The PDK used here is IHP SG13G2 with a modified .lib file: the timing, capacitance and power values were changed, while the .lef, .gds and wire RC files are unchanged. All results below are for the modified .lib, and differ from what the original PDK gives.

`config.mk`:
```
export PLATFORM = ihp-sg13g2
export DESIGN_NAME = mips_cpu_multdiv_flat
export DESIGN_NICKNAME = d
export VERILOG_FILES = /design/src/rtl/mips_cpu_multdiv_if.sv /design/src/rtl/mips_cpu_multdiv.sv /design/src/flat_wrapper.sv
export SDC_FILE = /design/constraint.sdc
export NUM_CORES = 1
export LEC_CHECK = 0
export ABC_AREA = 1
export BUFFER_PORTS_ARGS = -buffer_cell sg13g2_buf_2
export CORE_AREA = 18 18 257 260
export CTS_CLUSTER_DIAMETER = 150
export DETAILED_ROUTE_END_ITERATION = 6
export DIE_AREA = 0 0 275 278
export GPL_TIMING_DRIVEN = 1
export HOLD_SLACK_MARGIN = 0.03
export LIB_FILES = /design/modified/sg13g2_stdcell_typ_1p20V_25C.lib
export PLACE_DENSITY = 0.75
export SLEW_MARGIN = 20
export SYNTH_ARGS = -nofsm -noshare
export SYNTH_HDL_FRONTEND = slang
export SYNTH_SLANG_ARGS = --single-unit
```
`constraint.sdc`:
```
create_clock -name clk -period 3.21 [get_ports clk]
set_input_delay 0.642 -clock clk [delete_from_list [all_inputs] [get_ports clk]]
set_output_delay 0.642 -clock clk [all_outputs]
set_load 0.03 [all_outputs]
```
`src/rtl/mips_cpu_multdiv_if.sv`:
```
// Operand, control and result bundle between decode and mult/div unit.
// master = CPU decode side, slave = mips_cpu_multdiv.
interface mips_cpu_multdiv_if;
  logic        start;
  logic [1:0]  op;
  logic [31:0] a;
  logic [31:0] b;
  logic        write_hi;
  logic        write_lo;
  logic        busy;
  logic        done;
  logic        div_by_zero;
  logic [31:0] hi;
  logic [31:0] lo;

  modport master (
    output start, op, a, b, write_hi, write_lo,
    input  busy, done, div_by_zero, hi, lo
  );

  modport slave (
    input  start, op, a, b, write_hi, write_lo,
    output busy, done, div_by_zero, hi, lo
  );
endinterface

```
`src/rtl/mips_cpu_multdiv.sv`:
```
// Iterative shift-add multiplier / restoring divider owning HI/LO.
// Option: MIPS_CPU_MULTDIV_FAST_MULT_EN gives single-cycle multiplies.
module mips_cpu_multdiv (
  input  logic clk,
  input  logic reset,
  input  logic clk_enable,
  mips_cpu_multdiv_if.slave bus
);

  typedef enum logic [1:0] {
    IDLE = 2'd0,
    CALC = 2'd1,
    FIX  = 2'd2
  } state_e;

  state_e      state_q, state_d;
  logic [5:0]  cnt_q, cnt_d;
  logic [63:0] acc_q, acc_d;
  logic [31:0] dvs_q, dvs_d;
  logic [31:0] araw_q, araw_d;
  logic [1:0]  op_q, op_d;
  logic        neg_q, neg_d;
  logic        rneg_q, rneg_d;
  logic        dz_q, dz_d;
  logic [31:0] hi_q, hi_d;
  logic [31:0] lo_q, lo_d;
  logic        done_q, done_d;
  logic        dzf_q, dzf_d;

  logic        sgn;
  logic [31:0] a_abs;
  logic [31:0] b_abs;
  logic        b_zero;
  logic        calc_last;
  logic [32:0] msum;
  logic [32:0] dtop;
  logic [32:0] ddif;
  logic [63:0] prod;

  assign sgn    = bus.op[0];
  assign a_abs  = (sgn && bus.a[31]) ? -bus.a : bus.a;
  assign b_abs  = (sgn && bus.b[31]) ? -bus.b : bus.b;
  assign b_zero = (bus.b == 32'd0);

`ifdef MIPS_CPU_MULTDIV_FAST_MULT_EN
  assign calc_last = !op_q[1] || (cnt_q == 6'd31);
`else
  assign calc_last = (cnt_q == 6'd31);
`endif

  // State register
  always_ff @(posedge clk) begin
    if (reset) begin
      state_q <= IDLE;
    end else if (clk_enable) begin
      state_q <= state_d;
    end
  end

  // Next-state logic
  always_comb begin
    state_d = state_q;
    unique case (state_q)
      IDLE: begin
        if (bus.start) begin
          state_d = (bus.op[1] && b_zero) ? FIX : CALC;
        end
      end
      CALC: begin
        if (calc_last) begin
          state_d = FIX;
        end
      end
      FIX:     state_d = IDLE;
      default: state_d = IDLE;
    endcase
  end

  // Outputs decoded from state and result registers
  always_comb begin
    bus.busy        = (state_q != IDLE);
    bus.done        = done_q;
    bus.div_by_zero = dzf_q;
    bus.hi          = hi_q;
    bus.lo          = lo_q;
  end

  // Datapath: operand capture, iteration step, sign fix-up, MTHI/MTLO
  always_comb begin
    cnt_d  = cnt_q;
    acc_d  = acc_q;
    dvs_d  = dvs_q;
    araw_d = araw_q;
    op_d   = op_q;
    neg_d  = neg_q;
    rneg_d = rneg_q;
    dz_d   = dz_q;
    hi_d   = hi_q;
    lo_d   = lo_q;
    dzf_d  = dzf_q;
    done_d = (state_q == FIX);
    msum   = {1'b0, acc_q[63:32]} + (acc_q[0] ? {1'b0, dvs_q} : 33'd0);
    dtop   = acc_q[63:31];
    ddif   = dtop - {1'b0, dvs_q};
    prod   = neg_q ? -acc_q : acc_q;
    unique case (state_q)
      IDLE: begin
        if (bus.start) begin
          op_d   = bus.op;
          acc_d  = {32'd0, bus.op[1] ? a_abs : b_abs};
          dvs_d  = bus.op[1] ? b_abs : a_abs;
          neg_d  = sgn && (bus.a[31] ^ bus.b[31]);
          rneg_d = sgn && bus.a[31];
          dz_d   = bus.op[1] && b_zero;
          araw_d = bus.a;
          cnt_d  = 6'd0;
          dzf_d  = 1'b0;
        end else begin
          if (bus.write_hi) hi_d = bus.a;
          if (bus.write_lo) lo_d = bus.a;
        end
      end
      CALC: begin
        cnt_d = cnt_q + 6'd1;
        if (op_q[1]) begin
          if (!ddif[32]) begin
            acc_d = {ddif[31:0], acc_q[30:0], 1'b1};
          end else begin
            acc_d = {dtop[31:0], acc_q[30:0], 1'b0};
          end
        end else begin
`ifdef MIPS_CPU_MULTDIV_FAST_MULT_EN
          acc_d = {32'd0, dvs_q} * {32'd0, acc_q[31:0]};
`else
          acc_d = {msum, acc_q[31:1]};
`endif
        end
      end
      FIX: begin
        if (dz_q) begin
          hi_d  = araw_q;
          lo_d  = 32'hFFFF_FFFF;
          dzf_d = 1'b1;
        end else if (op_q[1]) begin
          lo_d = neg_q  ? -acc_q[31:0]  : acc_q[31:0];
          hi_d = rneg_q ? -acc_q[63:32] : acc_q[63:32];
        end else begin
          hi_d = prod[63:32];
          lo_d = prod[31:0];
        end
      end
      default: ;
    endcase
  end

  // Datapath and result registers
  always_ff @(posedge clk) begin
    if (reset) begin
      cnt_q  <= 6'd0;
      acc_q  <= 64'd0;
      dvs_q  <= 32'd0;
      araw_q <= 32'd0;
      op_q   <= 2'd0;
      neg_q  <= 1'b0;
      rneg_q <= 1'b0;
      dz_q   <= 1'b0;
      hi_q   <= 32'd0;
      lo_q   <= 32'd0;
      done_q <= 1'b0;
      dzf_q  <= 1'b0;
    end else if (clk_enable) begin
      cnt_q  <= cnt_d;
      acc_q  <= acc_d;
      dvs_q  <= dvs_d;
      araw_q <= araw_d;
      op_q   <= op_d;
      neg_q  <= neg_d;
      rneg_q <= rneg_d;
      dz_q   <= dz_d;
      hi_q   <= hi_d;
      lo_q   <= lo_d;
      done_q <= done_d;
      dzf_q  <= dzf_d;
    end
  end

endmodule

```
`src/flat_wrapper.sv`:
```
// flat-port wrapper written by rule: the top's interface ports become plain ports
module mips_cpu_multdiv_flat 
  (clk, reset, clk_enable, bus_start, bus_op, bus_a, bus_b, bus_write_hi, bus_write_lo, bus_busy, bus_done, bus_div_by_zero, bus_hi, bus_lo);
  mips_cpu_multdiv_if bus_i ();
  input  logic clk;
  input  logic reset;
  input  logic clk_enable;
  input wire logic [$bits(bus_i.start)-1:0] bus_start;
  input wire logic [$bits(bus_i.op)-1:0] bus_op;
  input wire logic [$bits(bus_i.a)-1:0] bus_a;
  input wire logic [$bits(bus_i.b)-1:0] bus_b;
  input wire logic [$bits(bus_i.write_hi)-1:0] bus_write_hi;
  input wire logic [$bits(bus_i.write_lo)-1:0] bus_write_lo;
  output wire logic [$bits(bus_i.busy)-1:0] bus_busy;
  output wire logic [$bits(bus_i.done)-1:0] bus_done;
  output wire logic [$bits(bus_i.div_by_zero)-1:0] bus_div_by_zero;
  output wire logic [$bits(bus_i.hi)-1:0] bus_hi;
  output wire logic [$bits(bus_i.lo)-1:0] bus_lo;
  assign bus_i.start = bus_start;
  assign bus_i.op = bus_op;
  assign bus_i.a = bus_a;
  assign bus_i.b = bus_b;
  assign bus_i.write_hi = bus_write_hi;
  assign bus_i.write_lo = bus_write_lo;
  assign bus_busy = bus_i.busy;
  assign bus_done = bus_i.done;
  assign bus_div_by_zero = bus_i.div_by_zero;
  assign bus_hi = bus_i.hi;
  assign bus_lo = bus_i.lo;
  mips_cpu_multdiv u_core (.clk(clk), .reset(reset), .clk_enable(clk_enable), .bus(bus_i));
endmodule
```
`ihp-sg13g2_excerpts/config.mk`:
```
# Excerpt of ihp-sg13g2/config.mk
# The design's config.mk overrides what is set with ?=.
export DONT_USE_CELLS += \
sg13g2_lgcp_1 \
sg13g2_sighold \
sg13g2_slgcp_1 \
sg13g2_dfrbp_2
export IO_PLACER_V ?= Metal2
export IO_PLACER_H ?= Metal3
export MIN_ROUTING_LAYER    ?= Metal2
export MAX_ROUTING_LAYER    ?= Metal5
```
`ihp-sg13g2_excerpts/tech.lef`:
```
# Excerpt of ihp-sg13g2/lef/sg13g2_tech.lef
LAYER Metal2
  TYPE ROUTING ;
  DIRECTION VERTICAL ;
  PITCH 0.48 ;
  WIDTH 0.20 ;
END Metal2
LAYER Metal3
  TYPE ROUTING ;
  DIRECTION HORIZONTAL ;
  PITCH 0.42 ;
  WIDTH 0.20 ;
END Metal3
LAYER Metal4
  TYPE ROUTING ;
  DIRECTION VERTICAL ;
  PITCH 0.48 ;
  WIDTH 0.20 ;
END Metal4
LAYER Metal5
  TYPE ROUTING ;
  DIRECTION HORIZONTAL ;
  PITCH 0.42 ;
  WIDTH 0.20 ;
END Metal5
# Excerpt of ihp-sg13g2/lef/sg13g2_stdcell.lef
SITE CoreSite
  CLASS CORE ;
  SIZE 0.48 BY 3.78 ;
END CoreSite
```
`ihp-sg13g2_excerpts/setRC.tcl`:
```
# Excerpt of ihp-sg13g2/setRC.tcl
# Resistance in kohm and capacitance in pF, per um of wire. Final timing uses extracted values instead.
set_layer_rc -layer Metal2 -resistance 2.53519E-03 -capacitance 1.69121E-04
set_layer_rc -layer Metal3 -resistance 1.54329E-03 -capacitance 1.82832E-04
set_layer_rc -layer Metal4 -resistance 6.31424E-04 -capacitance 1.66454E-04
set_layer_rc -layer Metal5 -resistance 6.84051E-04 -capacitance 8.57431E-05
set_wire_rc -signal -resistance 2.07259E-03 -capacitance 1.73072E-04
set_wire_rc -clock -resistance 2.48603E-03 -capacitance 1.44812E-04
```
`ihp-sg13g2_excerpts/modified/cells.lib`:
```
/* Modified .lib (not the original IHP SG13G2 values) */
/* Excerpt of the modified library that the flow read. It holds, for a selection of cell families,
   the type with the most total area after synthesis of run 1. Some cells of the worst setup path
   after layout of run 1 are included. Some of that path's arcs have their delay table, with only
   the index points near the path's slews and loads. Where several tables fit an arc's edges, the
   slowest sets its delay; tables that set no delay on this path are left out. Further tables are
   examples, with their first few index points only. Everything else is left out. */
/* /design/modified/sg13g2_stdcell_typ_1p20V_25C.lib (modified) */
library (sg13g2_stdcell_typ_1p20V_25C) {
  delay_model : table_lookup;
  capacitive_load_unit (1,pf);
  leakage_power_unit : "1pW";
  time_unit : "1ns";
  voltage_unit : "1V";
  input_threshold_pct_fall : 50;
  input_threshold_pct_rise : 50;
  nom_voltage : 1.2;
  output_threshold_pct_fall : 50;
  output_threshold_pct_rise : 50;
  slew_lower_threshold_pct_fall : 20;
  slew_lower_threshold_pct_rise : 20;
  slew_upper_threshold_pct_fall : 80;
  slew_upper_threshold_pct_rise : 80;
  power_lut_template (POWER_7x7ds1) {
    variable_1 : input_transition_time;
    variable_2 : total_output_net_capacitance;
  }
  lu_table_template (TIMING_DELAY_7x7ds1) {
    variable_1 : input_net_transition;
    variable_2 : total_output_net_capacitance;
  }
  power_lut_template (passive_POWER_7x1ds1) {
    variable_1 : input_transition_time;
  }
  cell (sg13g2_a21o_1) {
    area : 12.7008;
    cell_leakage_power : 101.309;
    pin (X) {
      direction : "output";
      function : "((A1*A2)+B1)";
      max_capacitance : 0.3;
      timing () {
        related_pin : "A1";
        timing_sense : positive_unate;
        timing_type : combinational;
        when : "!B1";
        cell_fall (TIMING_DELAY_7x7ds1) {
          index_1 ("0.0966, 0.174");
          index_2 ("0.001, 0.0234");
          values ( \
            "0.201158, 0.307279", \
            "0.234305, 0.343334" \
          );
        }
      }
    }
    pin (A1) {
      direction : "input";
      capacitance : 0.00228277;
    }
    pin (A2) {
      direction : "input";
      capacitance : 0.00235817;
    }
    pin (B1) {
      direction : "input";
      capacitance : 0.00221057;
    }
  }
  cell (sg13g2_and3_1) {
    area : 12.7008;
    cell_leakage_power : 52.7983;
    pin (X) {
      direction : "output";
      function : "(A*B*C)";
      max_capacitance : 0.3;
      timing () {
        related_pin : "A";
        timing_sense : positive_unate;
        timing_type : combinational;
        cell_rise (TIMING_DELAY_7x7ds1) {
          index_1 ("0.0186, 0.0966, 0.174");
          index_2 ("0.001, 0.0234, 0.039");
          values ( \
            "0.137548, 0.253227, 0.320491", \
            "0.186201, 0.302662, 0.370366", \
            "0.221619, 0.340428, 0.408166" \
          );
        }
      }
    }
    pin (A) {
      direction : "input";
      capacitance : 0.00215536;
    }
    pin (B) {
      direction : "input";
      capacitance : 0.00213725;
    }
    pin (C) {
      direction : "input";
      capacitance : 0.00214411;
    }
  }
  cell (sg13g2_buf_1) {
    area : 7.2576;
    cell_leakage_power : 40.8173;
    pin (X) {
      direction : "output";
      function : "A";
      max_capacitance : 0.3;
      timing () {
        related_pin : "A";
        timing_sense : positive_unate;
        timing_type : combinational;
        cell_rise (TIMING_DELAY_7x7ds1) {
          index_1 ("0.0186, 0.0966, 0.174");
          index_2 ("0.001, 0.0234");
          values ( \
            "0.0745514, 0.172973", \
            "0.124461, 0.223842", \
            "0.155682, 0.256168" \
          );
        }
      }
    }
    pin (A) {
      direction : "input";
      capacitance : 0.00212759;
    }
  }
  cell (sg13g2_dfrbpq_1) {
    area : 48.9888;
    cell_leakage_power : 199.101;
    pin (Q) {
      direction : "output";
      function : "IQ";
      max_capacitance : 0.3;
    }
    pin (CLK) {
      direction : "input";
      capacitance : 0.00265889;
      internal_power () {
        rise_power (passive_POWER_7x1ds1) {
          index_1 ("0.0186, 0.0966");
          values ( \
            "0.0138085, 0.0133256" \
          );
        }
      }
    }
    pin (D) {
      direction : "input";
      capacitance : 0.00136284;
    }
    pin (RESET_B) {
      direction : "input";
      capacitance : 0.00488319;
    }
    ff (IQ,IQN) {
      clear : "RESET_B'";
      clocked_on : "CLK";
      next_state : "D";
    }
  }
  cell (sg13g2_dfrbpq_2) {
    area : 50.8032;
    pin (Q) {
      direction : "output";
      function : "IQ";
      max_capacitance : 0.6;
      timing () {
        related_pin : "CLK";
        timing_sense : non_unate;
        timing_type : rising_edge;
        cell_fall (TIMING_DELAY_7x7ds1) {
          index_1 ("0.0186, 0.0966");
          index_2 ("0.001, 0.0468");
          values ( \
            "0.15512, 0.213127", \
            "0.190067, 0.248007" \
          );
        }
      }
    }
    pin (CLK) {
      direction : "input";
      capacitance : 0.0026679;
    }
    pin (D) {
      direction : "input";
      capacitance : 0.00136635;
    }
    pin (RESET_B) {
      direction : "input";
      capacitance : 0.00492549;
    }
    ff (IQ,IQN) {
      clear : "RESET_B'";
      clocked_on : "CLK";
      next_state : "D";
    }
  }
  cell (sg13g2_inv_1) {
    area : 5.4432;
    cell_leakage_power : 37.1719;
    pin (Y) {
      direction : "output";
      function : "!(A)";
      max_capacitance : 0.3;
      timing () {
        related_pin : "A";
        timing_sense : negative_unate;
        timing_type : combinational;
        cell_rise (TIMING_DELAY_7x7ds1) {
          index_1 ("0.0186, 0.0966");
          index_2 ("0.001, 0.0234");
          values ( \
            "0.0187139, 0.0772562", \
            "0.0362484, 0.115915" \
          );
        }
      }
      internal_power () {
        related_pin : "A";
        rise_power (POWER_7x7ds1) {
          index_1 ("0.0186, 0.0966, 0.174");
          index_2 ("0.001, 0.0234, 0.039");
          values ( \
            "0.00113878, 0.0014644, 0.00145992", \
            "0.00113844, 0.00128314, 0.00134063", \
            "0.00127605, 0.00124136, 0.00127609" \
          );
        }
      }
    }
    pin (A) {
      direction : "input";
      capacitance : 0.0028101;
    }
  }
  cell (sg13g2_nand2_1) {
    area : 7.2576;
    cell_leakage_power : 50.3723;
    pin (Y) {
      direction : "output";
      function : "!(A*B)";
      max_capacitance : 0.3;
      internal_power () {
        related_pin : "B";
        rise_power (POWER_7x7ds1) {
          index_1 ("0.0186, 0.0966, 0.174");
          index_2 ("0.001, 0.0234");
          values ( \
            "0.00182224, 0.00196007", \
            "0.00167973, 0.0018329", \
            "0.00178841, 0.00177529" \
          );
        }
      }
    }
    pin (A) {
      direction : "input";
      capacitance : 0.00204901;
    }
    pin (B) {
      direction : "input";
      capacitance : 0.00211447;
    }
  }
  cell (sg13g2_nand3_1) {
    area : 9.072;
    pin (Y) {
      direction : "output";
      function : "!(A*B*C)";
      max_capacitance : 0.3;
      timing () {
        related_pin : "A";
        timing_sense : negative_unate;
        timing_type : combinational;
        cell_rise (TIMING_DELAY_7x7ds1) {
          index_1 ("0.0186, 0.0966");
          index_2 ("0.001, 0.0234");
          values ( \
            "0.0235691, 0.0822362", \
            "0.0453507, 0.121779" \
          );
        }
      }
    }
    pin (A) {
      direction : "input";
      capacitance : 0.00204464;
    }
    pin (B) {
      direction : "input";
      capacitance : 0.00213674;
    }
    pin (C) {
      direction : "input";
      capacitance : 0.00211521;
    }
  }
  cell (sg13g2_nor2_1) {
    area : 7.2576;
    cell_leakage_power : 41.4618;
    pin (Y) {
      direction : "output";
      function : "!(A+B)";
      max_capacitance : 0.3;
    }
    pin (A) {
      direction : "input";
      capacitance : 0.00307109;
    }
    pin (B) {
      direction : "input";
      capacitance : 0.00294825;
    }
  }
  cell (sg13g2_nor2_2) {
    area : 10.8864;
    pin (Y) {
      direction : "output";
      function : "!(A+B)";
      max_capacitance : 0.3;
      timing () {
        related_pin : "B";
        timing_sense : negative_unate;
        timing_type : combinational;
        cell_rise (TIMING_DELAY_7x7ds1) {
          index_1 ("0.0186, 0.0966, 0.174, 0.3294");
          index_2 ("0.001, 0.0234");
          values ( \
            "0.0282654, 0.0903787", \
            "0.0469423, 0.12125", \
            "0.0565529, 0.147068", \
            "0.0698811, 0.186547" \
          );
        }
      }
    }
    pin (A) {
      direction : "input";
      capacitance : 0.00586135;
    }
    pin (B) {
      direction : "input";
      capacitance : 0.00566036;
    }
  }
  cell (sg13g2_o21ai_1) {
    area : 9.072;
    cell_leakage_power : 60.7872;
    pin (Y) {
      direction : "output";
      function : "!((A1+A2)*B1)";
      max_capacitance : 0.3;
      timing () {
        related_pin : "A2";
        timing_sense : negative_unate;
        timing_type : combinational;
        cell_fall (TIMING_DELAY_7x7ds1) {
          index_1 ("0.0186, 0.0966");
          index_2 ("0.001, 0.0234");
          values ( \
            "0.0436479, 0.148377", \
            "0.0694478, 0.187303" \
          );
        }
      }
    }
    pin (A1) {
      direction : "input";
      capacitance : 0.0023938;
    }
    pin (A2) {
      direction : "input";
      capacitance : 0.00237183;
    }
    pin (B1) {
      direction : "input";
      capacitance : 0.00227884;
    }
  }
  cell (sg13g2_or2_1) {
    area : 9.072;
    cell_leakage_power : 54.0006;
    pin (X) {
      direction : "output";
      function : "(A+B)";
      max_capacitance : 0.3;
      timing () {
        related_pin : "A";
        timing_sense : positive_unate;
        timing_type : combinational;
        cell_rise (TIMING_DELAY_7x7ds1) {
          index_1 ("0.0186, 0.0966, 0.174");
          index_2 ("0.001, 0.0234, 0.039");
          values ( \
            "0.081168, 0.176171, 0.238715", \
            "0.134684, 0.23044, 0.29306", \
            "0.169196, 0.266204, 0.328765" \
          );
        }
      }
    }
    pin (A) {
      direction : "input";
      capacitance : 0.00207375;
    }
    pin (B) {
      direction : "input";
      capacitance : 0.00192958;
    }
  }
  cell (sg13g2_tiehi) {
    area : 7.2576;
    cell_leakage_power : 41.8076;
    pin (L_HI) {
      direction : "output";
      function : "1";
    }
  }
  cell (sg13g2_xnor2_1) {
    area : 14.5152;
    cell_leakage_power : 118.808;
    pin (Y) {
      direction : "output";
      function : "!(A^B)";
      max_capacitance : 0.3;
      timing () {
        related_pin : "A";
        timing_sense : non_unate;
        timing_type : combinational;
        cell_rise (TIMING_DELAY_7x7ds1) {
          index_1 ("0.0186, 0.0966");
          index_2 ("0.001, 0.0234, 0.039");
          values ( \
            "0.0658193, 0.225562, 0.33438", \
            "0.0991447, 0.264485, 0.373744" \
          );
        }
      }
    }
    pin (A) {
      direction : "input";
      capacitance : 0.00556557;
    }
    pin (B) {
      direction : "input";
      capacitance : 0.00503743;
    }
  }
}
```
Results with the modified .lib:
Yosys cells after proc, flatten, opt, wreduce, memory -nomap -nowiden
Index checks and enable logic that the tools add are counted.
{"block": "word_totals", "regBits": 207, "in_bits": 72, "out_inout_bits": 67, "elab_cells": 77}
{"block": "classes", "n_addsub": 8, "n_eq_ne": 9, "n_mux": 31, "bitwise": 1, "n_reduce_logical": 15}
{"operator": "$mux 32", "count": 15}
{"operator": "$mux 64", "count": 4}
{"operator": "$neg 32->32", "count": 4}
{"operator": "$pmux 32 s2", "count": 2}
{"operator": "$pmux 64 s2", "count": 1}
{"operator": "$neg 64->64", "count": 1}
{"operator": "$add 32x33->33", "count": 1}
{"operator": "$sub 33x32->33", "count": 1}
{"operator": "$logic_not 32->1", "count": 1}
{"operator": "$pmux 6 s2", "count": 1}
{"operator": "$reduce_and 4->1", "count": 3}
{"operator": "$reduce_and 3->1", "count": 3}
{"operator": "$ne 2x2->1 const B", "count": 4}
{"operator": "$add 6x1->6 const B", "count": 1}
{"operator": "$eq 6x5->1 const B", "count": 1}
{"operator": "$mux 2", "count": 3}
{"operator": "$mux 6", "count": 1}
{"operator": "$reduce_bool 2->1", "count": 3}
{"operator": "$logic_and 1x1->1", "count": 4}
{"operator": "$ne 2x1->1 const B", "count": 2}
{"operator": "$pmux 2 s2", "count": 1}
{"operator": "$eq 2x1->1 const B", "count": 1}
{"operator": "$eq 2x2->1 const B", "count": 1}
{"operator": "$logic_not 2->1", "count": 1}
{"operator": "other kinds (3)", "count": 4}

Longest topological paths before layout
Gate-level depths: netlist of run 1.
{"block": "logic_depth", "word_depth": 5, "ltp_mapped": 53, "ltp_nobuf": 49}

Worst setup path after synthesis of run 1
No wires, ideal clock.
{"block": "synth_timing", "path_kind": "input to register", "from": "in bus_b[0]", "to": "reg u_core.acc_q[28]", "setup_time_ns": 0.107, "t_arrival_ns": 3.182, "required_time_ns": 3.103, "slack_ns": -0.079, "path_stages": 46, "path_buffers": 0, "path_cell_list": "inv_2 -> nand3_1 -> or2_1 -> nor2_1 -> inv_1 -> nor2_1 -> inv_1 -> nor2_1 -> nand2b_1 -> nor2_1 -> inv_1 -> nor2_1 -> inv_1 -> nor2_1 -> inv_1 -> nor2_1 -> nand2b_1 -> nor2_1 -> [... 10 more ...] -> inv_1 -> nor2_1 -> inv_1 -> nor2_1 -> inv_1 -> nor2_1 -> inv_1 -> nor3_1 -> inv_1 -> nor2_1 -> inv_1 -> o21ai_1 -> xnor2_1 -> nand2b_1 -> nand3_1 -> nand3_1 -> nand3_1 -> inv_1"}
{"block": "synth_between", "elab_chain_len": 5}
{"item": "start: declaration", "line": "flat_wrapper.sv:11", "source": "input wire logic [$bits(bus_i.b)-1:0] bus_b;"}
{"item": "$neg 32->32", "line": "mips_cpu_multdiv.sv:42", "source": "assign b_abs = (sgn && bus.b[31]) ? -bus.b : bus.b;"}
{"item": "$mux 32", "line": "mips_cpu_multdiv.sv:42"}
{"item": "$mux 32", "line": "mips_cpu_multdiv.sv:110", "source": "acc_d = {32'd0, bus.op[1] ? a_abs : b_abs};"}
{"item": "$mux 64", "line": "mips_cpu_multdiv.sv:108", "source": "if (bus.start) begin"}
{"item": "$pmux 64 s2", "line": "mips_cpu_multdiv.sv:106", "source": "unique case (state_q)"}
{"item": "end signal: assignment", "line": "mips_cpu_multdiv.sv:160", "source": "acc_q <= 64'd0;"}
{"item": "end signal: assignment", "line": "mips_cpu_multdiv.sv:173", "source": "acc_q <= acc_d;"}
{"item": "end: declaration", "line": "mips_cpu_multdiv.sv:18", "source": "logic [63:0] acc_q, acc_d;"}
No other way between the ends. The select of a mux whose other input is x is not followed.
A chain may end at the register's enable or synchronous reset.

Worst setup path in the final report of run 1
{"block": "layout_timing", "from": "reg u_core.acc_q[0]", "to": "reg u_core.lo_q[23], in the netlist u_core.bus.lo[23]"}
{"block": "layout_between", "elab_chain_len": 5, "word_cells_on_any_way": 7, "classes_between": "add/sub (2); mux (5)"}
{"item": "$neg 64->64 / $neg 32->32 (equally long branches)", "line": "mips_cpu_multdiv.sv:105, mips_cpu_multdiv.sv:145"}
{"item": "$mux 64 / $mux 32 (equally long branches)", "line": "mips_cpu_multdiv.sv:105, mips_cpu_multdiv.sv:145"}
{"item": "$mux 32 *", "line": "mips_cpu_multdiv.sv:144", "source": "end else if (op_q[1]) begin"}
{"item": "$mux 32 *", "line": "mips_cpu_multdiv.sv:140", "source": "if (dz_q) begin"}
{"item": "$pmux 32 s2 *", "line": "mips_cpu_multdiv.sv:106"}
{"item": "end signal: assignment", "line": "mips_cpu_multdiv.sv:181", "source": "lo_q <= lo_d;"}
{"item": "end: declaration", "line": "mips_cpu_multdiv.sv:26", "source": "logic [31:0] lo_q, lo_d;"}
Mark *: on every way between the ends. The rest lies on a longest branch, timed or not.

The excerpt's cells in the synthesized netlist of run 1
{"cell": "dfrbpq_1", "count": 206, "area_um2": 10091.7}
{"cell": "nand2_1", "count": 585, "area_um2": 4245.7}
{"cell": "nand3_1", "count": 389, "area_um2": 3529.0}
{"cell": "inv_1", "count": 428, "area_um2": 2329.7}
{"cell": "nor2_1", "count": 266, "area_um2": 1930.5}
{"cell": "o21ai_1", "count": 213, "area_um2": 1932.3}
{"cell": "a21o_1", "count": 99, "area_um2": 1257.4}
{"cell": "buf_1", "count": 141, "area_um2": 1023.3}
{"cell": "xnor2_1", "count": 67, "area_um2": 972.5}
{"cell": "nor2_2", "count": 16, "area_um2": 174.2}
{"cell": "and3_1", "count": 2, "area_um2": 25.4}
{"cell": "or2_1", "count": 1, "area_um2": 9.1}
{"cell": "tiehi", "count": 1, "area_um2": 7.3}
{"cell": "other types (20)", "count": 436, "area_um2": 4697.3}
{"cell": "all cells", "count": 2850, "area_um2": 32225.4}

Worst setup path after layout of run 1, arc by arc
Extracted parasitics: loads include the wires, and delays are computed at the effective capacitance, not at the whole load.
{"block": "layout_path_start", "path_kind": "register to register", "launch_clk_at_ns": 0.4883}
{"cell": "dfrbpq_2", "arc": "CLK to Q", "edge_in_out": "rise to fall", "wire_delay_in_ns": 0.0000, "input_transition_ns": 0.0460, "fanout": 2, "load_pF": 0.0290, "arc_delay_ns": 0.2024}
{"cell": "nor2_2", "arc": "A to Y", "edge_in_out": "fall to rise", "wire_delay_in_ns": 0.0009, "input_transition_ns": 0.0530, "fanout": 2, "load_pF": 0.0071, "arc_delay_ns": 0.0625}
{"cell": "nand3_1", "arc": "A to Y", "edge_in_out": "rise to fall", "wire_delay_in_ns": 0.0001, "input_transition_ns": 0.0440, "fanout": 2, "load_pF": 0.0125, "arc_delay_ns": 0.1144}
{"cell": "nor2_2", "arc": "A to Y", "edge_in_out": "fall to rise", "wire_delay_in_ns": 0.0001, "input_transition_ns": 0.1148, "fanout": 2, "load_pF": 0.0098, "arc_delay_ns": 0.0871}
{"cell": "nand2_2", "arc": "A to Y", "edge_in_out": "rise to fall", "wire_delay_in_ns": 0.0002, "input_transition_ns": 0.0588, "fanout": 2, "load_pF": 0.0136, "arc_delay_ns": 0.0636}
{"cell": "nor2_2", "arc": "B to Y", "edge_in_out": "fall to rise", "wire_delay_in_ns": 0.0002, "input_transition_ns": 0.0522, "fanout": 2, "load_pF": 0.0067, "arc_delay_ns": 0.0535}
{"cell": "nand3_1", "arc": "A to Y", "edge_in_out": "rise to fall", "wire_delay_in_ns": 0.0001, "input_transition_ns": 0.0454, "fanout": 2, "load_pF": 0.0117, "arc_delay_ns": 0.1101}
{"cell": "nor2_2", "arc": "B to Y", "edge_in_out": "fall to rise", "wire_delay_in_ns": 0.0001, "input_transition_ns": 0.1107, "fanout": 2, "load_pF": 0.0117, "arc_delay_ns": 0.0855}
{"cell": "buf_1", "arc": "A to X", "edge_in_out": "rise to rise", "wire_delay_in_ns": 0.0003, "input_transition_ns": 0.0705, "fanout": 1, "load_pF": 0.0057, "arc_delay_ns": 0.1283}
{"cell": "nand2_2", "arc": "A to Y", "edge_in_out": "rise to fall", "wire_delay_in_ns": 0.0001, "input_transition_ns": 0.0508, "fanout": 2, "load_pF": 0.0096, "arc_delay_ns": 0.0523}
{"cell": "nor2_2", "arc": "B to Y", "edge_in_out": "fall to rise", "wire_delay_in_ns": 0.0001, "input_transition_ns": 0.0417, "fanout": 2, "load_pF": 0.0084, "arc_delay_ns": 0.0555}
{"cell": "nand2_2", "arc": "A to Y", "edge_in_out": "rise to fall", "wire_delay_in_ns": 0.0001, "input_transition_ns": 0.0494, "fanout": 2, "load_pF": 0.0104, "arc_delay_ns": 0.0536}
{"cell": "[... 15 more ...]"}
{"cell": "buf_1", "arc": "A to X", "edge_in_out": "rise to rise", "wire_delay_in_ns": 0.0000, "input_transition_ns": 0.0392, "fanout": 1, "load_pF": 0.0048, "arc_delay_ns": 0.1043}
{"cell": "buf_1", "arc": "A to X", "edge_in_out": "rise to rise", "wire_delay_in_ns": 0.0000, "input_transition_ns": 0.0443, "fanout": 1, "load_pF": 0.0060, "arc_delay_ns": 0.1129}
{"cell": "buf_1", "arc": "A to X", "edge_in_out": "rise to rise", "wire_delay_in_ns": 0.0001, "input_transition_ns": 0.0513, "fanout": 1, "load_pF": 0.0055, "arc_delay_ns": 0.1154}
{"cell": "buf_1", "arc": "A to X", "edge_in_out": "rise to rise", "wire_delay_in_ns": 0.0001, "input_transition_ns": 0.0490, "fanout": 1, "load_pF": 0.0083, "arc_delay_ns": 0.1261}
{"cell": "buf_1", "arc": "A to X", "edge_in_out": "rise to rise", "wire_delay_in_ns": 0.0001, "input_transition_ns": 0.0647, "fanout": 1, "load_pF": 0.0037, "arc_delay_ns": 0.1160}
{"cell": "buf_1", "arc": "A to X", "edge_in_out": "rise to rise", "wire_delay_in_ns": 0.0000, "input_transition_ns": 0.0400, "fanout": 1, "load_pF": 0.0064, "arc_delay_ns": 0.1118}
{"cell": "buf_1", "arc": "A to X", "edge_in_out": "rise to rise", "wire_delay_in_ns": 0.0001, "input_transition_ns": 0.0532, "fanout": 2, "load_pF": 0.0062, "arc_delay_ns": 0.1195}
{"cell": "o21ai_1", "arc": "A2 to Y", "edge_in_out": "rise to fall", "wire_delay_in_ns": 0.0000, "input_transition_ns": 0.0529, "fanout": 1, "load_pF": 0.0034, "arc_delay_ns": 0.0667}
{"cell": "nand3_1", "arc": "A to Y", "edge_in_out": "fall to rise", "wire_delay_in_ns": 0.0000, "input_transition_ns": 0.0533, "fanout": 1, "load_pF": 0.0142, "arc_delay_ns": 0.0724}
{"cell": "nand3_1", "arc": "A to Y", "edge_in_out": "rise to fall", "wire_delay_in_ns": 0.0003, "input_transition_ns": 0.0908, "fanout": 1, "load_pF": 0.0159, "arc_delay_ns": 0.1518}
{"cell": "a21o_1", "arc": "A1 to X", "edge_in_out": "fall to fall", "wire_delay_in_ns": 0.0004, "input_transition_ns": 0.1560, "fanout": 1, "load_pF": 0.0031, "arc_delay_ns": 0.2370}
{"cell": "inv_1", "arc": "A to Y", "edge_in_out": "fall to rise", "wire_delay_in_ns": 0.0000, "input_transition_ns": 0.0486, "fanout": 1, "load_pF": 0.0026, "arc_delay_ns": 0.0302}
{"block": "layout_capture", "t_arrival_ns": 4.0028, "required_time_ns": 3.5879, "slack_ns": -0.4149}

Results with the modified .lib:
==> results.tsv, run 1 <==
metric	value	unit
final_util	68.8	%
synthXorXnorAreaFrac	4.01	%
synthMuxAreaShare	0	%
r2r_slack	-0.41	ns
drt_wl_total	93100	um
gp_congestion	0.620	
slowest_delay	0.24	ns
stdcell_area	39100	um^2
critPathTopFamily	simple AND/OR/NAND/NOR gates	
numClockSinks	206	
synth.top_cell.area_share	31.3	%
die_area	76500	um^2
postSynthCellCount	2850	
die_w	275	um
maxCapViolations	0	
cts_inserted_buffers	31	
via_per_inst	6.04	
worst_slack	-0.415	ns
nNetsFinal	3591	
coreArea	56800	um^2
holdWs	0.289	ns
clk_pin_slew	0.05	ns
finalSetupTns	-8.73	ns
status	finished with violations	
dr.first_iter.drc_count	1989	
worst-path-buf-inv	14	
fin_skew	0.0335	ns
avgSynthCellArea	11.3	um^2
area_delta_synth_final	21.3	%
grt_use_total	15.1	%
place_inst	3354	
drive_above_1_share	11.9	%
antenna_found_initial	0	
leakagePower	0.822	uW
first_pass_iters	5	
stdcell_count	3520	
ys_ff_latch	206	
worstSetupEndpointType	register	
placed_area	35900	um^2
cts_hold_buf	0	
dp_hpwl	74800	um
tightest_slew	0.516	ns
rsz0062_at_grt	yes	
synth_area_leader_cell	dfrbpq_1	
cp_common_cell	buf_1	
cts.path.max_buffers	3	
worst-endpoint-arrival	4.00	ns
diodes	0	
grt_max_degree	9	
yosysWarnings	1	
syn_area	32200	um^2
violations	negative setup slack	
finalHoldViolCount	0	
seq_area_frac_synth	31.3	%
root_buffer	buf_8	
worstSetupPathType	reg2reg	
nWellTaps	0	
cts_tree	done	
die_h	278	um
start_kind	register	
finalSetupViolations	48	
ir_drop	7.14	mV
htree_levels	2	
synthSimpleGateAreaFrac	37.4	%
drt-wirelength-per-cell	26.4	um
fp-row-count	63	
drc	0	
via_count	21300	
pwr_density_cell	221	nW/um^2
synth_area_leaders	dfrbpq_1 (31%), nand2_1 (13%), nand3_1 (11%)	
drv_slew	0	
synth_comb_area_leader	simple AND/OR/NAND/NOR gates	
required	3.59	ns
fmax	276	MHz
initial_core_util	56.7	%
route.antenna.remaining_nets	0	
worst_path_max_delay_cell	a21o_1	
hp-class	reg2reg	
fanout_violations	0	
overflow	0	
layout_min_cycle_time	3.62	ns
min_period_over_period	113	%
insertion_delay	0.50	ns
pin_count	139	
grt_pass1_wl	134000	um
io_buffers	138	
grt_pass1_vias	18900	
path_max_fanout	2	
yosysUniqueCellTypes	33	
synth_compound_area_share	13.4	%
max_slew_margin	79.4	%
[worst min-delay path: stages, from the launching register on]
cell	delay (ns)
dfrbpq_1	0.17
nor2_1	0.06
nor3_1	0.04
[cells in the final DEF (no fill, tap or decap)]
cell type | netlist | final
dfrbpq_2 | 0 | 3
buf_8 | 13 | 17
tiehi | 1 | 206
buf_2 | 29 | 145
and3_1 | 2 | 2
xnor2_1 | 67 | 67
nor3_1 | 43 | 40
inv_8 | 0 | 2
nor3_2 | 0 | 3
inv_4 | 6 | 9
a21o_1 | 99 | 99
a21oi_1 | 83 | 79
a221oi_1 | 22 | 22
xor2_1 | 22 | 22
a21oi_2 | 1 | 5
inv_1 | 428 | 393
nor4_1 | 2 | 2
a22oi_1 | 4 | 4
nand2_2 | 29 | 103
o21ai_1 | 213 | 213
or2_1 | 1 | 1
nand2b_2 | 1 | 2
inv_2 | 14 | 45
nor2b_2 | 0 | 3
buf_16 | 2 | 37
nand4_1 | 10 | 10
buf_1 | 141 | 470
nor2_1 | 266 | 237
nand3b_1 | 15 | 15
nand2_1 | 585 | 511
dfrbpq_1 | 206 | 203
nand3_1 | 389 | 389
nor2b_1 | 26 | 23
nand2b_1 | 94 | 93
nor2_2 | 16 | 45
[cell type report]
type | count | area, um^2
clock buffers | 33 | 1390
repair buffers | 636 | 5420
flip-flops and latches | 206 | 10100
tie cells | 206 | 1500
clock inverters | 1 | 7.26
fillers | 3000 | 17700
inverters | 448 | 2590
multi-input cells | 1990 | 18100
[sequential cells by signal (all words and copies together) (netlist names)]
name and cells:
u_core.acc_q 64, u_core.araw_q 32, u_core.bus.hi 32, u_core.bus.lo 32, u_core.dvs_q 32, u_core.cnt_q 6
u_core.state_q 2, u_core.bus.div_by_zero 1, u_core.bus.done 1, u_core.dz_q 1, u_core.neg_q 1, u_core.op_q 1
u_core.rneg_q 1
[final timing paths]
check	startpoint	end	cells past startpoint
hold reg to reg	u_core.cnt_q[3]	u_core.cnt_q[3]	2
hold / removal	u_core.cnt_q[3]	u_core.cnt_q[3]	2
setup reg to reg	u_core.acc_q[0]	u_core.bus.lo[23]	38
setup / recovery	u_core.acc_q[0]	u_core.bus.lo[23]	38
[where the power goes]
part	total, uW	switching [uW]	internal [uW]
sequential	4670	81.5	4590
combinational	1640	941	694
clock	2310	773	1540
total	8620	1800	6830
[per-stage QoR]
| stage | worst slack (ns) | total power [uW] |
|---|---|---|
| 2_1_floorplan | 0.00596 | 5580 |
| 3_3_place_gp | -0.406 | 6050 |
| 3_5_place_dp | -0.484 | 6090 |
| 4_1_cts | -0.130 | 8390 |
| 5_1_grt | -0.737 | 8870 |
| 6_report | -0.415 | 8620 |
[repair_timing]
action	4_1_cts	5_1_grt
gates resized for setup	16	166
endpoints found under the setup margin	58	88
setup buffers	38	102
pin swaps	15	72
[cell usage after synthesis]
cell type / instances
nor3_1: 43
a21o_1: 99
dlygate4sd2_1: 1
xor2_1: 22
buf_1: 141
tiehi: 1
o21ai_1: 213
nand2_2: 29
inv_2: 14
buf_16: 2
inv_1: 428
nand2b_1: 94
inv_4: 6
and3_1: 2
xnor2_1: 67
buf_4: 19
dfrbpq_1: 206
nor2_2: 16
nand2b_2: 1
nand4_1: 10
nand2_1: 585
nor2b_1: 26
buf_2: 29
nor4_1: 2
a22oi_1: 4
a21oi_2: 1
nor2_1: 266
or2_1: 1
a221oi_1: 22
nand3_1: 389
nand3b_1: 15
a21oi_1: 83
buf_8: 13
[logic make-up (layout without fill, tap and decap cells)]
group	count (synthesis)	in the layout
compound gates	422	422
other cells	1	206
simple gates	1479	1479
flops	206	206
buf+inv	653	1118
xor+xnor	89	89
[per-layer routing]
metal	global-route usage, %	wire [um]
Metal2	38.4	43800
Metal5	0	272
Metal3	22.5	38200
Metal4	1.19	10800
Note: power is estimated with default switching activity, not from simulation.
==> run 2: changes to the inputs <==
ABC_AREA = unset   (was 1)
CORE_AREA = 18 18 333 210   (was 18 18 257 260)
DIE_AREA = 0 0 351 228   (was 0 0 275 278)
SLEW_MARGIN = 30   (was 20)
Results with the modified .lib:
==> run 2 against run 1 <==
  * The run still ends with negative setup slack unresolved
  * Area after synthesis rose by 4.0%
  * Critical path depth fell by 20
  * Hold slack improved by 0.023 ns
  * Sequential cell count did not move
  * Clock skew fell by 0.017 ns
  * Wire length rose by 8.7%
  * Non-clock buffer count did not move
  * Sequential share of layout area fell by 0.13 points
  * Sequential power fell by 1%
  * Fmax barely moved
  * Synthesized cell count fell by 5.8%
  * Critical endpoint is now u_core.acc_q[60]
  * Largest cell class unchanged
==> results.tsv, run 2 <==
metric	value	unit	change
status	finished with violations		unchanged
violations	negative setup slack		unchanged
r2r_slack	-0.42	ns	was -0.41 ns
r2r-start	u_core.acc_q[34]		was u_core.acc_q[0]
grt_pass1_vias	20000		was 18,900
cts_inserted_buffers	31		unchanged
dr.first_iter.drc_count	1596		was 1,989
worstSetupPathType	reg2reg		unchanged
layout_common_cells	buf_1 (452), nand2_1 (330), nor2_1 (277)		was nand2_1 (511), buf_1 (470), inv_1 (393)
rsz0062_at_grt	yes		unchanged
maxCapViolations	0		unchanged
max_slew_margin	69.4	%	was 79.4%
die_h	228	um	was 278 um
synth_ff_type	dfrbpq_1		unchanged
final_util	66.1	%	was 68.8%
stdcell_area	39300	um^2	was 39,100 um^2
synth_most_common_cell	nand2_1		unchanged
grt_pass1_wl	147000	um	was 134,000 um
fin_skew	0.0162	ns	was 0.0335 ns
yosysWarnings	1		unchanged
tightest_slew	0.767	ns	was 0.516 ns
fp-row-count	50		was 63
ir_drop	11.1	mV	was 7.14 mV
holdWs	0.313	ns	was 0.289 ns
insertion_delay	0.42	ns	was 0.50 ns
cp_common_cell	a22oi_1		was buf_1
route.antenna.remaining_nets	0		unchanged
use_metal2	31.3	%	was 38.4%
finalHoldViolCount	0		unchanged
finalSetupViolations	62		was 48
clk_pin_slew	0.04	ns	was 0.05 ns
cts_hold_buf	0		unchanged
area_delta_synth_final	17.2	%	was 21.3%
hold_path_end	u_core.bus.hi[12]		was u_core.cnt_q[3]
worstSetupEndpointType	register		unchanged
ys_ff_latch	206		unchanged
pin_count	139		unchanged
nNetsFinal	3258		was 3,591
required	3.51	ns	was 3.59 ns
grt_max_degree	9		unchanged
hp-class	reg2reg		unchanged
gp_congestion	0.581		was 0.620
pwr_density_cell	218	nW/um^2	was 221 nW/um^2
syn_area	33500	um^2	was 32,200 um^2
min_from	u_core.bus.hi[12]		was u_core.cnt_q[3]
io_buffers	138		unchanged
ff2ff_path_depth	18		was 38
mostFrequentLayoutCell	buf_1		was nand2_1
min_period_over_period	113	%	about the same
top_usage_layer	Metal2		unchanged
leakagePower	0.934	uW	was 0.822 uW
fanout_violations	0		unchanged
reg2reg_to	u_core.acc_q[60]		was u_core.bus.lo[23]
placed_area	36700	um^2	was 35,900 um^2
synth_area_leader_cell	dfrbpq_1		unchanged
drt-wirelength-per-cell	31.7	um	was 26.4 um
synth_area_leaders	dfrbpq_1 (30%), a21oi_1 (7.4%), nand2_1 (7.3%)		was dfrbpq_1 (31%), nand2_1 (13%), nand3_1 (11%)
largest_reg_flops	64		unchanged
overflow	0		unchanged
wl_metal3	52100	um	was 38,200 um
diodes	0		unchanged
cts_tree	done		unchanged
cts.path.max_buffers	3		unchanged
fmax	276	MHz	about the same
drive_above_1_share	10.9	%	was 11.9%
die_w	351	um	was 275 um
path_max_fanout	4		was 2
root_buffer	buf_16		was buf_8
nWellTaps	0		unchanged
dpl_worst_slack	-0.351	ns	was -0.484 ns
via_count	20700		was 21,300
coreArea	59400	um^2	was 56,800 um^2
synth.top_cell.area_share	30.1	%	was 31.3%
drt_wl_total	101000	um	was 93,100 um
top_register	u_core.acc_q		unchanged
worst_slack	-0.416	ns	was -0.415 ns
start_kind	register		unchanged
antenna_found_initial	0		unchanged
yosysUniqueCellTypes	39		was 33
worst_path_max_delay_cell	a221oi_1		was a21o_1
slowest_delay	0.33	ns	was 0.24 ns
via_per_inst	6.51		was 6.04
initial_core_util	56.4	%	was 56.7%
p_total	8580	uW	was 8620 uW
critical_path.cell_chain	buf_8, or2_1, and2_1, a221oi_1, a22oi_1, buf_1, a21oi_2, buf_8, nor3_2, or4_1, a22oi_1, buf_1, a22oi_1, nor3_2, nor3_1, a21o_1, a221oi_1, o21ai_1		
ys_top_cells_by_count	nand2_1 (336), buf_1 (301), nor2_1 (300)		was nand2_1 (585), inv_1 (428), nand3_1 (389)
worst-endpoint-arrival	3.93	ns	was 4.00 ns
drv_slew	0		unchanged
metal3_usage	30.4	%	was 22.5%
metal2Wirelength	40100	um	was 43,800 um
dp_hpwl	82700	um	was 74,800 um
die_area	80000	um^2	was 76,500 um^2
avgSynthCellArea	12.5	um^2	was 11.3 um^2
postSynthCellCount	2685		was 2,850
grt_use_total	15.9	%	was 15.1%
grtUsagemetal4	0.731	%	was 1.19%
hold_depth	2		unchanged
layout_min_cycle_time	3.63	ns	was 3.62 ns
numClockSinks	206		unchanged
dr_wl_metal4	6790	um	was 10,800 um
first_pass_iters	5		unchanged
seq_area_frac_synth	30.1	%	was 31.3%
htree_levels	2		unchanged
drc	0		unchanged
## run 2: metrics by stage
stage / setup TNS (ns) / std cells
2_1_floorplan: -5.43 / 2890
3_3_place_gp: -7.09 / 3101
3_5_place_dp: -11.38 / 3101
4_1_cts: -3.87 / 3168
5_1_grt: -17.78 / 3187
6_report: -9.79 / 3187
## run 2: routing by layer
| metal | part of all wire [%] | vias up |
|---|---|---|
| Metal1 | - | 9883 |
| Metal2 | 40 | 9516 |
| Metal3 | 51 | 1229 |
| Metal4 | 6.7 | 119 |
| Metal5 | 2.2 | - |
## run 2: cell families after synthesis
| kind of cell | Yosys count | share of synthesized area (%) |
|---|---|---|
| AOI/OAI and AO/OA | 654 | 19.4 |
| other | 1 | 0.0217 |
| xor gates and xnor gates | 228 | 9.87 |
| and+or+nand+nor | 1067 | 26.4 |
| buffers and inverters | 465 | 10.7 |
| muxes | 64 | 3.46 |
| DFF | 206 | 30.1 |
## run 2: where the power goes
group | internal, uW | switching (uW)
Sequential | 4530 | 73.0
Clock | 1670 | 823
Combinational | 625 | 868
Total | 6820 | 1760
## run 2: critical path: cells and delay by family (launching register included)
| kind | cells | cell delay [ns] |
|---|---|---|
| simple gates | 6 | 0.90 |
| buf+inv | 4 | 0.72 |
| compound gates | 8 | 1.70 |
| flops | 1 | 0.19 |
## run 2: timing repair
| item | CTS | global route |
|---|---|---|
| setup buffers | 36 | 21 |
| pin swaps | 64 | 50 |
| setup endpoints to repair | 52 | 82 |
| cloned | 0 | 0 |
| resized for setup | 71 | 56 |
## run 2: area by class of cell
cell class / count / area, um^2
repair buffers: 636 / 5190
clock inverters: 1 / 7.26
inverters: 92 / 506
tie cells: 206 / 1500
clock buffers: 33 / 1500
multi-input cells: 2013 / 20500
fillers: 3096 / 20100
flip-flops and latches: 206 / 10100
## run 2: worst max-delay path by stage
stage                startpoint                end  slack, ns  cells after the start
6_report       u_core.acc_q[34]   u_core.acc_q[60]      -0.42                     18
5_1_grt        u_core.acc_q[34]   u_core.acc_q[60]      -0.56                     17
4_1_cts        u_core.acc_q[34]   u_core.acc_q[60]      -0.22                     18
3_5_place_dp   u_core.acc_q[34]   u_core.acc_q[62]      -0.35                     15
3_3_place_gp           bus_a[3]   u_core.acc_q[25]      -0.34                     13
2_1_floorplan   u_core.acc_q[1]  u_core.bus.hi[30]      -0.37                     22
==> run 3: changes to the inputs <==
==> constraint.sdc (replaced) <==
create_clock -name clk -period 3.21 [get_ports clk]
set_input_delay 0.1605 -clock clk [delete_from_list [all_inputs] [get_ports clk]]
set_output_delay 0.1605 -clock clk [all_outputs]
set_load 0.03 [all_outputs]
Results with the modified .lib:
==> run 3 against run 2 <==
  * The run still ends with negative setup slack unresolved
  * Non-clock buffer count decreased by 6
  * First-iteration DRC count increased by 11%
  * Cell area increased by 0.45%
  * Fmax is 6.1% lower
  * Sequential cell count is the same
  * Global-route usage grew 0.085 points
  * Critical endpoint unchanged
  * Highest routed layer unchanged
==> results.tsv, run 3 (synthesized netlist as in run 2, its figures left out) <==
metric	value	unit	change
worstSetupPathType	reg2reg		unchanged
antenna_found_initial	0		unchanged
ir_drop	6.09	mV	was 11.1 mV
worstSetupEndpointType	register		unchanged
drt_wl_total	102000	um	was 101,000 um
first_pass_iters	5		unchanged
grt_max_degree	9		unchanged
drive_above_1_share	12.0	%	was 10.9%
status	finished with violations		unchanged
coreArea	59400	um^2	unchanged
grtUsagemetal4	0.544	%	was 0.731%
clk_pin_slew	0.05	ns	was 0.04 ns
mostFrequentLayoutCell	buf_1		unchanged
grt_pass1_wl	147000	um	about the same
maxCapViolations	0		unchanged
place_inst	3048		was 3,101
hold_depth	2		unchanged
multi_input_area	20600	um^2	was 20,500 um^2
fanout_violations	0		unchanged
via_count	20900		was 20,700
io_buffers	138		unchanged
numClockSinks	206		unchanged
slowest_delay	0.33	ns	about the same
drc	0		unchanged
fmax	259	MHz	was 276 MHz
worstSetupPathDepth	18		unchanged
die_area	80000	um^2	unchanged
grt_use_total	15.9	%	about the same
seqCellArea	10100	um^2	about the same
overflow	0		unchanged
diodes	0		unchanged
fin_skew	0.0203	ns	was 0.0162 ns
use_metal2	31.7	%	was 31.3%
metal3_usage	30.5	%	was 30.4%
critical_path.cell_chain	buf_8, nor2_1, o21ai_1, a221oi_1, a22oi_1, buf_2, a21oi_2, buf_1, nor3_2, or4_1, a22oi_1, a21oi_2, buf_1, nor2_1, o21ai_1, a21o_1, a221oi_1, o21ai_1		was buf_8, or2_1, and2_1, a221oi_1, a22oi_1, buf_1, a21oi_2, buf_8, nor3_2, or4_1, a22oi_1, buf_1, a22oi_1, nor3_2, nor3_1, a21o_1, a221oi_1, o21ai_1
worst-endpoint-arrival	4.16	ns	was 3.93 ns
via_per_inst	6.56		was 6.51
route.antenna.remaining_nets	0		unchanged
htree_levels	2		unchanged
insertion_delay	0.42	ns	about the same
cp_common_cell	o21ai_1		was a22oi_1
cts_inserted_buffers	31		unchanged
num-fill-cells	3046		was 3,096
top_register	u_core.acc_q		unchanged
hp-class	in2reg		was reg2reg
dp_hpwl	82000	um	was 82,700 um
drv_slew	0		unchanged
nWellTaps	0		unchanged
largest_reg_flops	64		unchanged
root_buffer	buf_16		unchanged
required	3.51	ns	about the same
tightest_slew	0.630	ns	was 0.767 ns
violations	negative setup slack		unchanged
cts_tree	done		unchanged
max_slew_margin	74.9	%	was 69.4%
stdcell_count	3181		was 3,187
layout_common_cells	buf_1 (436), nand2_1 (331), nor2_1 (271)		was buf_1 (452), nand2_1 (330), nor2_1 (277)
worst-path-buf-inv	4		unchanged
pwr_density_cell	218	nW/um^2	about the same
drt-wirelength-per-cell	32.2	um	was 31.7 um
dr.first_iter.drc_count	1770		was 1,596
ff2ff_path_depth	18		unchanged
worst_slack	-0.651	ns	was -0.416 ns
start_kind	register		unchanged
fp-row-count	50		unchanged
top_usage_layer	Metal2		unchanged
r2r-start	u_core.dvs_q[1]		was u_core.acc_q[34]
pin_count	139		unchanged
die_h	228	um	unchanged
cts.path.max_buffers	3		unchanged
worst_path_max_delay_cell	a221oi_1		unchanged
nNetsFinal	3252		was 3,258
holdWs	0.0698	ns	was 0.313 ns
path_max_fanout	4		unchanged
die_w	351	um	unchanged
critPathTopFamily	compound AO/OA/AOI/OAI gates		unchanged
leakagePower	0.933	uW	was 0.934 uW
setup.worst_path.start	u_core.dvs_q[1]		was u_core.acc_q[34]
finalHoldViolCount	0		unchanged
area_delta_synth_final	17.7	%	was 17.2%
finalSetupViolations	53		was 62
min_from	reset		was u_core.bus.hi[12]
gp_congestion	0.603		was 0.581
initial_core_util	56.4	%	unchanged
rsz0062_at_grt	yes		unchanged
finalSetupTns	-11.61	ns	was -9.79 ns
grt_pass1_vias	20100		was 20,000
min_period_over_period	120	%	was 113%
p_total	8620	uW	was 8580 uW
layout_min_cycle_time	3.86	ns	was 3.63 ns
run 3: report_power, final:
| group | internal [uW] | switching, uW |
|---|---|---|
| Combinational | 624 | 871 |
| Sequential | 4530 | 79.8 |
| Clock | 1670 | 847 |
| Total | 6820 | 1800 |
run 3: through the flow:
step           setup WS [ns]  utilization [%]  cell area [um^2]
3_5_place_dp          -0.457             60.9             36200
2_1_floorplan         -0.370                -             35200
3_3_place_gp          -0.305             60.9             36200
4_1_cts               -0.198             65.1             38700
5_1_grt               -0.775             66.4             39500
6_report              -0.651             66.4             39500
run 3: path summary, 6_finish.rpt:
kind / to / slack (ns)
worst max-delay path: u_core.acc_q[60] / -0.65
worst min-delay path: u_core.dvs_q[10] / 0.07
worst max register to register: u_core.acc_q[60] / -0.65
worst min register to register: u_core.bus.hi[3] / 0.30
run 3: per-layer routing:
layer,up-vias,share of wire (%),routed length (um)
Metal1,9864,-,-
Metal2,9678,40,41000
Metal3,1215,51,52200
Metal4,123,6.5,6610
Metal5,-,2.6,2650
run 3: final cells by class:
class                   instances  area share (%)
clock inverters                 1          0.0184
repair buffers                630            13.3
tie cells                     206            3.79
flip-flops and latches        206            25.6
inverters                      92            1.28
multi-input cells            2013            52.2
clock buffers                  33            3.79
run 3: repair_timing:
item,4_1_cts,5_1_grt
setup buffers,66,41
endpoints found under the setup margin,52,76
endpoints found under the hold margin,2,0
hold buffers,2,0
pin swaps,75,89
gates resized for setup,80,102
